File: src/rtl/level_walker.sv
// Walks one level's binary search tree: drives a node address, waits out the
// level's read latency, then follows the returned child pointer until the key matches, a child is missing, or the step limit is reached.
module level_walker #(
  parameter int WORD_SIZE     = 16,
  parameter int POINTER_SIZE  = 16,
  parameter int MAX_STEPS     = 16,
  parameter int STEP_W        = 5,
  parameter int LEVEL_LATENCY = 1
) (
  input  logic                    clk_in,
  input  logic                    rst_in,
  input  logic                    req_valid_in,
  output logic                    req_ready_out,
  input  logic [WORD_SIZE-1:0]    req_key_in,
  input  logic [POINTER_SIZE-1:0] req_root_in,
  output logic [POINTER_SIZE-1:0] lvl_address_out,
  output logic [WORD_SIZE-1:0]    lvl_lookup_cont_out,
  input  logic [POINTER_SIZE-1:0] lvl_next_pointer_in,
  input  logic                    lvl_is_match_in,
  input  logic                    lvl_no_child_in,
  output logic                    rsp_valid_out,
  input  logic                    rsp_ready_in,
  output logic                    rsp_hit_out,
  output logic                    rsp_timeout_out,
  output logic [POINTER_SIZE-1:0] rsp_node_out,
  output logic [STEP_W-1:0]       rsp_steps_out
);

  localparam int WAIT_W = (LEVEL_LATENCY < 1) ? 1 : $clog2(LEVEL_LATENCY + 1);
  localparam logic [WAIT_W-1:0] WAIT_LOAD = WAIT_W'(LEVEL_LATENCY);
  localparam logic [STEP_W-1:0] STEP_MAX  = STEP_W'(MAX_STEPS);

  typedef enum logic [1:0] {
    IDLE = 2'd0,
    WAIT = 2'd1,
    RESP = 2'd2
  } state_t;

  state_t                  state_q, state_d;
  logic [WAIT_W-1:0]       wait_q, wait_d;
  logic [STEP_W-1:0]       visits_q, visits_d;
  logic                    ready_q, ready_d;
  logic [POINTER_SIZE-1:0] addr_q, addr_d;
  logic [WORD_SIZE-1:0]    cont_q, cont_d;
  logic                    valid_q, valid_d;
  logic                    hit_q, hit_d;
  logic                    timeout_q, timeout_d;
  logic [POINTER_SIZE-1:0] node_q, node_d;
  logic [STEP_W-1:0]       steps_q, steps_d;

  // Visit count saturates at the step limit instead of wrapping.
  function automatic logic [STEP_W-1:0] sat_inc(input logic [STEP_W-1:0] v);
    return (v >= STEP_MAX) ? v : v + STEP_W'(1);
  endfunction

  always_comb begin
    state_d   = state_q;
    wait_d    = wait_q;
    visits_d  = visits_q;
    ready_d   = ready_q;
    addr_d    = addr_q;
    cont_d    = cont_q;
    valid_d   = valid_q;
    hit_d     = hit_q;
    timeout_d = timeout_q;
    node_d    = node_q;
    steps_d   = steps_q;
    case (state_q)
      IDLE: begin
        ready_d = 1'b1;
        if (req_valid_in) begin
          cont_d   = req_key_in;
          addr_d   = req_root_in;
          visits_d = STEP_W'(1);
          wait_d   = WAIT_LOAD;
          ready_d  = 1'b0;
          state_d  = WAIT;
        end
      end
      WAIT: begin
        if (wait_q != '0) begin
          wait_d = wait_q - WAIT_W'(1);
        end else if (lvl_is_match_in) begin
          // The level's pointer output is stale on a match, so it is not used.
          hit_d     = 1'b1;
          timeout_d = 1'b0;
          node_d    = addr_q;
          steps_d   = visits_q;
          valid_d   = 1'b1;
          state_d   = RESP;
        end else if (lvl_no_child_in) begin
          hit_d     = 1'b0;
          timeout_d = 1'b0;
          node_d    = addr_q;
          steps_d   = visits_q;
          valid_d   = 1'b1;
          state_d   = RESP;
        end else if (visits_q == STEP_MAX) begin
          hit_d     = 1'b0;
          timeout_d = 1'b1;
          node_d    = addr_q;
          steps_d   = visits_q;
          valid_d   = 1'b1;
          state_d   = RESP;
        end else begin
          addr_d   = lvl_next_pointer_in;
          visits_d = sat_inc(visits_q);
          wait_d   = WAIT_LOAD;
        end
      end
      RESP: begin
        if (rsp_ready_in) begin
          valid_d = 1'b0;
          ready_d = 1'b1;
          state_d = IDLE;
        end
      end
      default: begin
        state_d = IDLE;
        ready_d = 1'b1;
        valid_d = 1'b0;
      end
    endcase
  end

  always_ff @(posedge clk_in) begin
    if (rst_in) begin
      state_q   <= IDLE;
      wait_q    <= '0;
      visits_q  <= '0;
      ready_q   <= 1'b1;
      addr_q    <= '0;
      cont_q    <= '0;
      valid_q   <= 1'b0;
      hit_q     <= 1'b0;
      timeout_q <= 1'b0;
      node_q    <= '0;
      steps_q   <= '0;
    end else begin
      state_q   <= state_d;
      wait_q    <= wait_d;
      visits_q  <= visits_d;
      ready_q   <= ready_d;
      addr_q    <= addr_d;
      cont_q    <= cont_d;
      valid_q   <= valid_d;
      hit_q     <= hit_d;
      timeout_q <= timeout_d;
      node_q    <= node_d;
      steps_q   <= steps_d;
    end
  end

  assign req_ready_out       = ready_q;
  assign lvl_address_out     = addr_q;
  assign lvl_lookup_cont_out = cont_q;
  assign rsp_valid_out       = valid_q;
  assign rsp_hit_out         = hit_q;
  assign rsp_timeout_out     = timeout_q;
  assign rsp_node_out        = node_q;
  assign rsp_steps_out       = steps_q;

endmodule

File: config.mk
export PLATFORM = ihp-sg13g2
export DESIGN_NAME = level_walker
export DESIGN_NICKNAME = d
export VERILOG_FILES = /design/src/rtl/level_walker.sv
export SDC_FILE = /design/constraint.sdc
export NUM_CORES = 1
export LEC_CHECK = 0
export BUFFER_PORTS_ARGS = -buffer_cell sg13g2_buf_1
export CORE_MARGIN = 18
export CORE_UTILIZATION = 30
export DETAILED_ROUTE_END_ITERATION = 10
export MAX_ROUTING_LAYER = Metal4
export PLACE_DENSITY_LB_ADDON = 0.15
export SYNTH_ARGS = -nofsm -noshare
export SYNTH_HDL_FRONTEND = slang
export SYNTH_SLANG_ARGS = --single-unit
export TNS_END_PERCENT = 20
File: constraint.sdc
create_clock -name clk_in -period 2.1 [get_ports clk_in]
set_input_delay 0.315 -clock clk_in [delete_from_list [all_inputs] [get_ports clk_in]]
set_output_delay 0.315 -clock clk_in [all_outputs]
set_load 0.02 [all_outputs]
---- Word level (Yosys, flattened, before mapping) ----
Cells that the tools add are included.
operators by class
  multiplexer cells ....................... 46
  add/sub/neg operators ................... 2
  shift operators ......................... 0
  eq/ne operators ......................... 11
  divide/modulo/power cells ............... 0
  reductions and logical operators ........ 11
  bitwise logic cells ..................... 3
  multiply operators ...................... 0
  $lt $le $gt $ge ......................... 1
operators by type and width
  kind                                                             count
  16-bit 2-to-1 mux                                                8
  5-bit 2-to-1 mux                                                 9
  16-bit one-hot mux with 2 select lines                           1
  1-bit 2-to-1 mux                                                 17
  2-bit inequality test, second input constant                     7
  2-bit 2-to-1 mux                                                 6
  5-bit one-hot mux with 2 select lines                            1
  4-bit AND reduction                                              2
  7-bit AND reduction                                              1
  1-bit one-hot mux with 3 select lines                            2
  2-bit one-hot mux with 3 select lines                            1
  2-bit AND reduction                                              3
  6-bit AND reduction                                              1
  5-bit by 1-bit adder with 5-bit output, second input constant    1
  5-bit == test, second input constant                             1
  5-bit greater-or-equal comparator, second input constant         1
  4-bit inequality test, second input constant                     1
  1-bit inverter                                                   3
  3-bit AND reduction                                              1
  3-bit nonzero test                                               1
  2-bit by 1-bit == test with 1-bit output, second input constant  1
  2-bit == test, second input constant                             1
  2-bit zero test                                                  1
  1-bit one-hot mux with 2 select lines                            1
  2 further kinds                                                  2
word-level totals
  input port bits ......................... 54
  memories ................................ 0
  bits in read-only memories .............. 0
  word-level logic and storage cells ...... 85
  bits in writable memories ............... 0
  latch bits .............................. 0
  flip-flop bits (word level) ............. 65
  output and inout port bits .............. 57

---- Depth between registers and ports, before layout ----
Gate-level depths: netlist (run 1).
  word-level depth ........................ 7
  gate-level depth with buffers ........... 6
  mapped depth without buffers ............ 4

---- Worst setup path before layout (run 1) ----
Ideal clock, no wire load.
  kind .................................... input port to flip-flop
  from .................................... in lvl_is_match_in
  to ...................................... reg addr_q[0], in the netlist lvl_address_out[0]
  buffers on the path ..................... 2
  required time ........................... 1,978 ps
  setup time .............................. 122 ps
  stages .................................. 6
  path slack .............................. 945 ps
  arrival ................................. 1,033 ps
  cell sequence ........................... or2_1 -> buf_1 -> nor3_2 -> a21oi_2 -> buf_8 -> mux2_1
between the ends
  word-level cells in the longest chain between the ends .. 2
RTL lines
  what                                    RTL line  source
  start: declaration                      19        input logic lvl_is_match_in,
  2-bit inequality test (no source line)  -
  6-bit AND reduction (no source line)    -
  end signal: assignment                  144       addr_q <= addr_d;
  end: declaration                        43        logic [POINTER_SIZE-1:0] addr_q, addr_d;
No other way between the ends.
A chain may end at the register's enable or synchronous reset.

---- Worst setup path after layout (run 1) ----
  from .................................... reg state_q[1]
  to ...................................... reg visits_q[3]
between the ends
  word-level cells in the longest chain between the ends .. 3
  elaborated cells on any way between the ends .. 11
  those cells by class .................... eq/ne (7); mux (1); reduce/logical (3)
RTL lines
  what                                                                                 RTL line  source
  start: declaration                                                                   39        state_t state_q, state_d;
  start signal: assignment                                                             140       state_q <= state_d;
  2-bit by 1-bit == test with 1-bit output / 2-bit zero test (equally long branches)   68        case (state_q)
  2-bit inequality test (no source line) / 2-bit nonzero test (equally long branches)  -
  7-bit AND reduction (no source line)                                                 -
  end signal: assignment                                                               142       visits_q <= visits_d;
  end: declaration                                                                     41        logic [STEP_W-1:0] visits_q, visits_d;
Several ways; a longest one is shown, not always the timed one.

==> impl_metrics.tcl, run 1 <==
set metrics [dict create \
    outcome "finished with violations" \
    violations "fanout limit" \
    fp.dieArea_um2 31200 \
    die_h_um 177 \
    grt_pass1_wl_um 19500 \
    first_pass_iters 4 \
    crit_fanout 8 \
    yosys-top-cells-area "dfrbpq_1 (54%), mux2_1 (14%), nor2b_1 (5.4%)" \
    synth_comb_area_leader "simple AND/OR/NAND/NOR gates" \
    cp.required_ns 2.27 \
    cp.arrival_ns 1.51 \
    postRouteAntennaNets 0 \
    io_pins 111 \
    netlist_instances 316 \
    avgSynthCellArea_um2 18.8 \
    dr_wl_metal4_um 95 \
    synth_top_area_frac 0.537 \
    cts-root-buf "buf_8" \
    core_um2 19100 \
    grt_usage 0.0787 \
    synth_seq_cells 65 \
    wl_metal3_um 5940 \
    clkSlewWorstSetupHoldPaths_ns 0.03 \
    crit_path_end_kind "register" \
    fill_cells 1235 \
    slew_headroom 0.790 \
    clockBufferDepth 2 \
    tightest_slew_ns 0.527 \
    synthDistinctLibCells 30 \
    core.rowCount 36 \
    taps 0 \
    r2r-end "visits_q[3]" \
    hp-class "in2reg" \
    vdd_drop_max_mv 7.99 \
    worstHoldStart "req_key_in[14]" \
    r2r_slack_ns 0.76 \
    ff_latch_area_um2 3180 \
    multi_input_area_um2 2470 \
    clock_latency_ns 0.29 \
    hold_slack_ns 0.190 \
    muxShareOfSynthArea 0.161 \
    drive_gt1_frac 0.0531 \
    hold_path_depth 3 \
    r2r_cells 5 \
    syn_area_um2 5930 \
    metal2_length_um 6440 \
    startpoint_type "register" \
    rsz0062_at_grt "no" \
    layout_min_cycle_time_ns 1.34 \
    final_nets 568 \
    synth_xor_area_frac 0 \
    drv_slew 0 \
    cts_buffers 17 \
    cts_htree_levels 4 \
    numClockSinks 65 \
    cts_tree "built" \
    setup_viol 0 \
    die_x_um 177 \
    cts_setup_buffers 0 \
    yosys.area_share.simple 0.193 \
    final_common_cell "buf_1" \
    whs_endpoint "lvl_lookup_cont_out[14]" \
    area_growth_pct 34.7 \
    io_buffers 110 \
    wl_per_cell_um 23.7 \
    post-route-period-util 0.640 \
    antenna_found_initial 0 \
    final_cell_mix "buf_1 (136), dfrbpq_1 (65), tiehi (65)" \
    p_per_area_nw_per_um2 471 \
    ys_seq_area_frac 0.537 \
    first_global_vias 2936 \
    grt_max_degree 17 \
    yosys.area.top_type "dfrbpq_1" \
    first_iter_violations 74 \
    synth_compound_area_frac 0.0639 \
    start_util 0.311 \
    grt_overflow_total 0 \
    finalSetupTns_ns 0 \
    cts_resized 0 \
    gp_congestion 0.625 \
    vias 2590 \
    p_leak_nw 723 \
    fin_worst_skew_ns 0.00463 \
    drv_fanout 1 \
    report.final.hold_viol_count 0 \
    ys_warn_count 1 \
    antennaDiodeCount 0 \
    drv_cap 0 \
    drc 0 \
    crit-reg2reg-launch "state_q[1]" \
    routed_wl_um 12500 \
    postLayoutCoreUtil 0.419 \
    cts-hold-fix-buffers 0 \
    fmax_mhz 745 \
    critPathKind "reg2reg" \
    dp_hpwl_um 10000 \
    via_per_inst 4.91 \
]
[worst max-delay path by stage]
stage,start,endpoint,slack [ns],cells past startpoint
after floorplan,lvl_is_match_in,lvl_address_out[0],0.95,6
after global placement,lvl_is_match_in,lvl_address_out[12],0.69,6
after detailed placement,lvl_is_match_in,lvl_address_out[10],0.67,6
after CTS,state_q[1],visits_q[3],0.73,5
after global routing,state_q[1],visits_q[3],0.64,5
final,state_q[1],visits_q[3],0.76,5
[layout make-up]
cell class	count	share of cell area
tie	65	0.0590
inverter	8	0.00545
clock buffer	17	0.0938
timing repair buffer	136	0.123
sequential	65	0.398
multi-input combinational	221	0.310
clock inverter	15	0.0102
[per-stage QoR]
stage          power (mW)  setup WS, ns  cell area (um^2)  cells
6_report             3.76         0.757              7990    527
2_1_floorplan        2.05         0.945              6400    380
3_5_place_dp         2.15         0.671              7160    495
4_1_cts              3.81         0.734              7990    527
3_3_place_gp         2.14         0.693              7160    495
5_1_grt              3.91         0.643              7990    527
[critical path, cell delays in order (launching register included)]
cell and delay [ns]:
dfrbpq_1 0.23, nand2b_2 0.20, buf_1 0.22, or4_1 0.28, a21oi_1 0.12, mux2_1 0.18
[registers in the layout, indices dropped and copies added, names as in the netlist, 2 cells and up]
| signal | count |
|---|---|
| lvl_lookup_cont_out | 16 |
| rsp_node_out | 16 |
| visits_q | 5 |
| state_q | 2 |
| lvl_address_out | 16 |
| rsp_steps_out | 5 |
[report_power, final]
part,total (mW),switching (mW),internal [mW]
clock,1.63,0.475,1.16
combinational,0.334,0.181,0.153
sequential,1.79,0.0263,1.77
total,3.76,0.683,3.08
[synth_stat cells]
library cell,n
dfrbpq_1,65
mux2_1,47
nand2_1,42
nor2b_1,35
a21oi_1,26
and2_1,16
buf_1,16
o21ai_1,11
inv_1,8
nor2_1,7
mux2_2,5
nand2b_1,5
nor3_1,5
buf_8,4
nand3_1,3
nand4_1,3
a21oi_2,2
and3_1,2
or2_1,2
or4_1,2
a221oi_1,1
and4_1,1
buf_4,1
nand2b_2,1
nand3b_1,1
nor2_2,1
nor3_2,1
nor4_1,1
nor4_2,1
tiehi,1
[kinds of logic (layout without fill, tap and decap cells)]
kind of cell / Yosys count / in the layout
simple gates: 129 / 129
flops: 65 / 65
mux: 52 / 52
compound gates: 40 / 40
buf+inv: 29 / 176
other cells: 1 / 65
[routing by layer]
layer / GRT usage / vias up / part of all wire
Metal1: - / 1463 / -
Metal2: 0.129 / 1107 / 0.52
Metal3: 0.100 / 20 / 0.48
Metal4: 0 / 0 / 0.0076
Metal5: - / - / 0
Power figures use the tool's default switching activity.
==> run 2: changes to the inputs <==
--- a/config.mk
+++ b/config.mk
@@ -5,6 +5,7 @@
 export SDC_FILE = /design/constraint.sdc
 export NUM_CORES = 1
 export LEC_CHECK = 0
+export ABC_AREA = 1
 export BUFFER_PORTS_ARGS = -buffer_cell sg13g2_buf_1
 export CORE_MARGIN = 18
 export CORE_UTILIZATION = 30
==> constraint.sdc (replaced) <==
create_clock -name clk_in -period 1.1 [get_ports clk_in]
set_input_delay 0.165 -clock clk_in [delete_from_list [all_inputs] [get_ports clk_in]]
set_output_delay 0.165 -clock clk_in [all_outputs]
set_load 0.02 [all_outputs]
==> run 2 against run 1 <==
Compared with the run above:
- critical path type unchanged
- largest cell class unchanged
- non-clock buffer count increased by 27
- sequential share of layout area increased by 1.7 points
- via count increased by 5.8%
- sequential power increased by 150%
- the flow still finishes with violations (fanout limit)
==> impl_metrics.tcl, run 2 <==
set metrics [dict create \
    outcome "finished with violations" \
    violations "fanout limit" \
    p_per_area_nw_per_um2 1140 \
    synth_seq_cells 65 \
    setup_viol 0 \
    combPwrFrac 0.284 \
    ys_seq_area_frac 0.570 \
    grt_pass1_wl_um 18400 \
    sw_frac_of_total 0.280 \
    max_stage_delay_ns 0.18 \
    gp_congestion 0.691 \
    core_um2 18000 \
    final_nets 629 \
    first_pass_iters 4 \
    fin_worst_skew_ns 0.00275 \
    start_util 0.311 \
    ys_warn_count 1 \
    cpMaxStageDelayCell "dfrbpq_1" \
    antennaDiodeCount 0 \
    startpoint_type "register" \
    routed_wl_um 11900 \
    drive_gt1_frac 0.0969 \
    clockBufferDepth 2 \
    io_pins 111 \
    clkSlewWorstSetupHoldPaths_ns 0.03 \
    cts_tree "built" \
    tightest_slew_ns 0.212 \
    drv_fanout 1 \
    synthFlopType "dfrbpq_1" \
    first_iter_violations 58 \
    cts_htree_levels 4 \
    yosys-top-cells-area "dfrbpq_1 (57%), a21oi_1 (12%), o21ai_1 (7.1%)" \
    postRouteAntennaNets 0 \
    wl_per_cell_um 20.2 \
    vias 2740 \
    placed_area_um2 7060 \
    grt_overflow_total 0 \
    r2r_cells 10 \
    avgSynthCellArea_um2 16.0 \
    cp.depth 10 \
    yosysMostFrequentCell "a21oi_1" \
    first_global_vias 3042 \
    grt_max_degree 17 \
    p_int_mw 6.28 \
    crit-reg2reg-launch "visits_q[1]" \
    p_switching_mw 2.44 \
    drv_cap 0 \
    hp-class "in2reg" \
    startpoint "visits_q[1]" \
    syn_area_um2 5590 \
    cp.required_ns 1.31 \
    crit_buf_inv 2 \
    critPathKind "reg2reg" \
    critPathCapture "lvl_address_out[14]" \
    clock_power_share 0.212 \
    finalSetupTns_ns 0 \
    layout_min_cycle_time_ns 1.01 \
    critical_path.cell_chain "nor2_2 -> nand3_1 -> nand2_1 -> nand2_1 -> nand2_2 -> buf_8 -> buf_1 -> nor2_2 -> a21oi_1 -> nor2_1" \
    io_buffers 110 \
    antenna_found_initial 0 \
    fin_area_um2 7680 \
    die_h_um 173 \
    core.rowCount 35 \
    slew_headroom 0.915 \
    area_growth_pct 37.4 \
    clock_latency_ns 0.33 \
    yosys.area.top_type "dfrbpq_1" \
    via_per_inst 4.66 \
    numClockSinks 65 \
    synth_common_cells "a21oi_1 (76), dfrbpq_1 (65), inv_1 (48), o21ai_1 (44), nor2_1 (35)" \
    netlist_instances 350 \
    cts_buffers 17 \
    taps 0 \
    fp.dieArea_um2 29800 \
    p_seq_frac 0.504 \
    r2r-end "lvl_address_out[14]" \
    path_delay_family "simple AND/OR/NAND/NOR gates" \
    r2r_slack_ns 0.09 \
    crit_fanout 8 \
    crit_path_end_kind "register" \
    drv_slew 0 \
    hold_slack_ns 0.0356 \
    p_leak_nw 669 \
    fmax_mhz 988 \
    post-route-period-util 0.920 \
    grt_usage 0.0770 \
    report.final.hold_viol_count 0 \
    dp_hpwl_um 9510 \
    synthDistinctLibCells 19 \
    vdd_drop_max_mv 9.90 \
    final_common_cell "buf_1" \
    drc 0 \
    die_x_um 173 \
    final_cell_mix "buf_1 (143), a21oi_1 (76), tiehi (65)" \
    cts-root-buf "buf_4" \
    synth_top_area_frac 0.570 \
    cp.arrival_ns 1.22 \
]
==> run 2: cell count changes in the layout (fill, tap and decap cells not counted), moves of 17 or more <==
cell	previous run	this run
inv_1	23	63
nand2_1	42	15
buf_8	1	25
nor2b_1	35	18
o21ai_1	11	44
mux2_1	47	0
a21oi_1	26	76
nor2_1	7	34
==> run 2: logic make-up (layout without fill, tap and decap cells) <==
kind of cell           after synthesis  in the layout  share of synthesized area
buffers and inverters               70            244                     0.0922
flip-flops                          65             65                      0.570
AND/OR/NAND/NOR                     94             94                      0.142
other                                1             65                    0.00130
AO/OA/AOI/OAI                      120            120                      0.195
==> run 2: worst min path at each step <==
stage	slack, ns	endpoint	startpoint	cells past startpoint
floorplan	0.29	visits_q[2]	visits_q[2]	2
global placement	0.27	lvl_lookup_cont_out[15]	lvl_lookup_cont_out[15]	2
detailed placement	0.28	lvl_lookup_cont_out[9]	lvl_lookup_cont_out[9]	2
CTS	0.02	lvl_lookup_cont_out[8]	req_key_in[8]	3
global route	0.007	lvl_lookup_cont_out[8]	req_key_in[8]	3
finish	0.04	lvl_lookup_cont_out[8]	req_key_in[8]	3
==> run 2: worst min-delay path, delay by kind of cell <==
family	cells	cell delay, ns
AOI/OAI and AO/OA	2	0.11
buffers and inverters	1	0.05
==> run 2: power groups by stage <==
stage	sequential [mW]	combinational, mW	clock (mW)
floorplan	4.74	1.20	0
finish	4.40	2.47	1.85
global route	4.46	2.79	2.04
detailed placement	4.44	2.31	0
CTS	4.41	2.32	1.92
global placement	4.42	2.30	0
==> run 2: per-layer routing <==
metal	GRT usage	wire length, um
Metal5	-	0
Metal4	0	49
Metal3	0.101	5820
Metal2	0.123	5990
==> run 2: cell type report <==
type	count	area (um^2)
Clock buffer	17	392
Sequential cell	65	3190
Multi-Input combinational cell	214	1890
Timing Repair Buffer	163	1380
Inverter	49	272
Fill cell	1171	10300
Clock inverter	15	81.6
Tie cell	65	472
==> run 2: stage by stage <==
step	std cells	setup WS, ns	util	total power, mW
after floorplan	414	0.154	-	5.94
after global placement	550	-0.00763	0.393	6.73
after detailed placement	550	-0.0287	0.393	6.75
after CTS	583	0.00324	0.420	8.64
after global routing	588	-0.0186	0.427	9.30
final	588	0.0875	0.427	8.72
==> run 2: repair_timing <==
action	CTS	global route
hold buffers	1	0
hold endpoints to repair	1	0
setup buffers	0	5
resized for setup	0	15
setup endpoints to repair	0	35
==> run 3: changes to the inputs <==
--- a/config.mk
+++ b/config.mk
@@ -7,8 +7,9 @@
 export LEC_CHECK = 0
 export ABC_AREA = 1
 export BUFFER_PORTS_ARGS = -buffer_cell sg13g2_buf_1
+export CORE_ASPECT_RATIO = 1.1
 export CORE_MARGIN = 18
-export CORE_UTILIZATION = 30
+export CORE_UTILIZATION = 46
 export DETAILED_ROUTE_END_ITERATION = 10
 export MAX_ROUTING_LAYER = Metal4
 export PLACE_DENSITY_LB_ADDON = 0.15
==> run 3 against run 2 <==
Compared with the run above:
- non-clock buffer count is 6 lower
- sequential share of layout area is 0.48 points higher
- first-iteration DRC count is 66% higher
- largest power group unchanged
- utilization is 21 points higher
- critical path depth stayed put
- worst setup slack worse by 0.026 ns
- clock-buffer cell count stayed put
- the run still ends with fanout limit unresolved
- largest cell class unchanged
- combinational power is 4% lower
- power is 1.7% lower
==> impl_metrics.tcl, run 3 (synthesis gave the netlist of run 2 again) <==
set metrics [dict create \
    crit_buf_inv 2 \
    core_um2 11900 \
    die_h_um 152 \
    taps 0 \
    report.final.hold_viol_count 0 \
    max_stage_delay_ns 0.17 \
    first_pass_iters 4 \
    numClockSinks 65 \
    grt_overflow_total 0 \
    clock_latency_ns 0.33 \
    grt_max_degree 17 \
    worstHoldStart "req_key_in[2]" \
    vdd_drop_max_mv 13.0 \
    vias 2764 \
    final_cell_mix "buf_1 (139), a21oi_1 (75), tiehi (65)" \
    postRouteAntennaNets 0 \
    whs_endpoint "lvl_lookup_cont_out[2]" \
    drv_cap 0 \
    cts_tree "built" \
    postLayoutCoreUtil 0.640 \
    p_per_area_nw_per_um2 1130 \
    finalSetupTns_ns 0 \
    cts_resized 0 \
    setup_viol 0 \
    die_x_um 141 \
    start_util 0.471 \
    hold_path_depth 3 \
    gp_congestion 0.711 \
    crit_top_cell "nand2_2" \
    final_common_cell "buf_1" \
    via_per_inst 4.75 \
    instances_no_fill 582 \
    fmax_mhz 963 \
    r2r_cells 10 \
    hp-class "in2reg" \
    hold_slack_ns 0.0364 \
    critical_path.cell_chain "nor2_1 -> nand3_1 -> nand2_2 -> nand2_2 -> nand2_2 -> buf_8 -> buf_4 -> nor2_2 -> a21oi_1 -> nor2_1" \
    layout_min_cycle_time_ns 1.04 \
    first_iter_violations 96 \
    post-route-period-util 0.944 \
    crit_fanout 8 \
    critPathKind "reg2reg" \
    crit-reg2reg-launch "visits_q[1]" \
    fill_cells 637 \
    drc 0 \
    core.rowCount 30 \
    crit_path_end_kind "register" \
    placed_cells 550 \
    totalPowerFinal_mw 8.57 \
    placed_area_um2 7090 \
    cp.arrival_ns 1.25 \
    p_leak_nw 303 \
    grt_usage 0.102 \
    grt_pass1_wl_um 17700 \
    io_buffers 110 \
    clockBufferDepth 2 \
    routed_wl_um 11300 \
    drv_slew 0 \
    cts_setup_buffers 0 \
    final_nets 623 \
    cpMaxStageDelayCell "dfrbpq_1" \
    cts_htree_levels 4 \
    dp_hpwl_um 9360 \
    fp.dieArea_um2 21400 \
    clkSlewWorstSetupHoldPaths_ns 0.03 \
    outcome "finished with violations" \
    area_growth_pct 35.9 \
    place_ws_ns 0.0439 \
    drv_fanout 1 \
    finalWorstSetupSlack_ns 0.0619 \
    r2r-end "lvl_address_out[6]" \
    cp.required_ns 1.31 \
    antenna_found_initial 0 \
    drive_gt1_frac 0.103 \
    first_global_vias 2871 \
    wl_per_cell_um 19.4 \
    slew_headroom 0.924 \
    cts_buffers 17 \
    violations "fanout limit" \
    io_pins 111 \
    fin_area_um2 7600 \
    rsz0062_at_grt "yes" \
    r2r_slack_ns 0.06 \
    cts-hold-fix-buffers 0 \
    antennaDiodeCount 0 \
    path_delay_family "simple AND/OR/NAND/NOR gates" \
    fin_worst_skew_ns 0.00391 \
    cts-root-buf "buf_4" \
    startpoint_type "register" \
    tightest_slew_ns 0.190 \
]
## run 3: cell types whose count changed in the layout (fill, tap and decap cells not counted), sizes merged
cell         before  now
buf             179  174
dlygate4sd3       1    0
## run 3: power breakdown
group	switching [mW]	total, mW	internal (mW)
registers	0.255	4.40	4.14
clock network	0.684	1.82	1.14
logic	1.47	2.36	0.889
total	2.41	8.57	6.17
## run 3: tightest hold or removal path, stage by stage
cell,delay [ns]
buf_1,0.05
o21ai_1,0.08
a21oi_1,0.03
## run 3: worst max path at each step
stage / slack, ns / endpoint / from / cells after the start
after floorplan: 0.15 / rsp_node_out[0] / state_q[0] / 8
after CTS: 0.03 / lvl_address_out[6] / state_q[0] / 8
after global routing: -0.04 / rsp_node_out[9] / visits_q[1] / 8
after detailed placement: 0.04 / lvl_address_out[6] / state_q[0] / 8
final: 0.06 / lvl_address_out[6] / visits_q[1] / 10
after global placement: 0.07 / lvl_address_out[2] / state_q[0] / 8
## run 3: layout make-up
class	instances	area [um^2]	share of cell area
timing repair buffer	157	1290	0.169
sequential	65	3190	0.420
inverter	49	272	0.0358
multi-input combinational	214	1900	0.251
clock inverter	15	81.6	0.0108
clock buffer	17	392	0.0516
tie	65	472	0.0621
## run 3: metal layers
| layer | global-route usage | vias up | wire (um) |
|---|---|---|---|
| Metal1 | - | 1578 | - |
| Metal2 | 0.179 | 1159 | 5930 |
| Metal3 | 0.123 | 27 | 5240 |
| Metal4 | 0 | 0 | 112 |
| Metal5 | - | - | 0 |
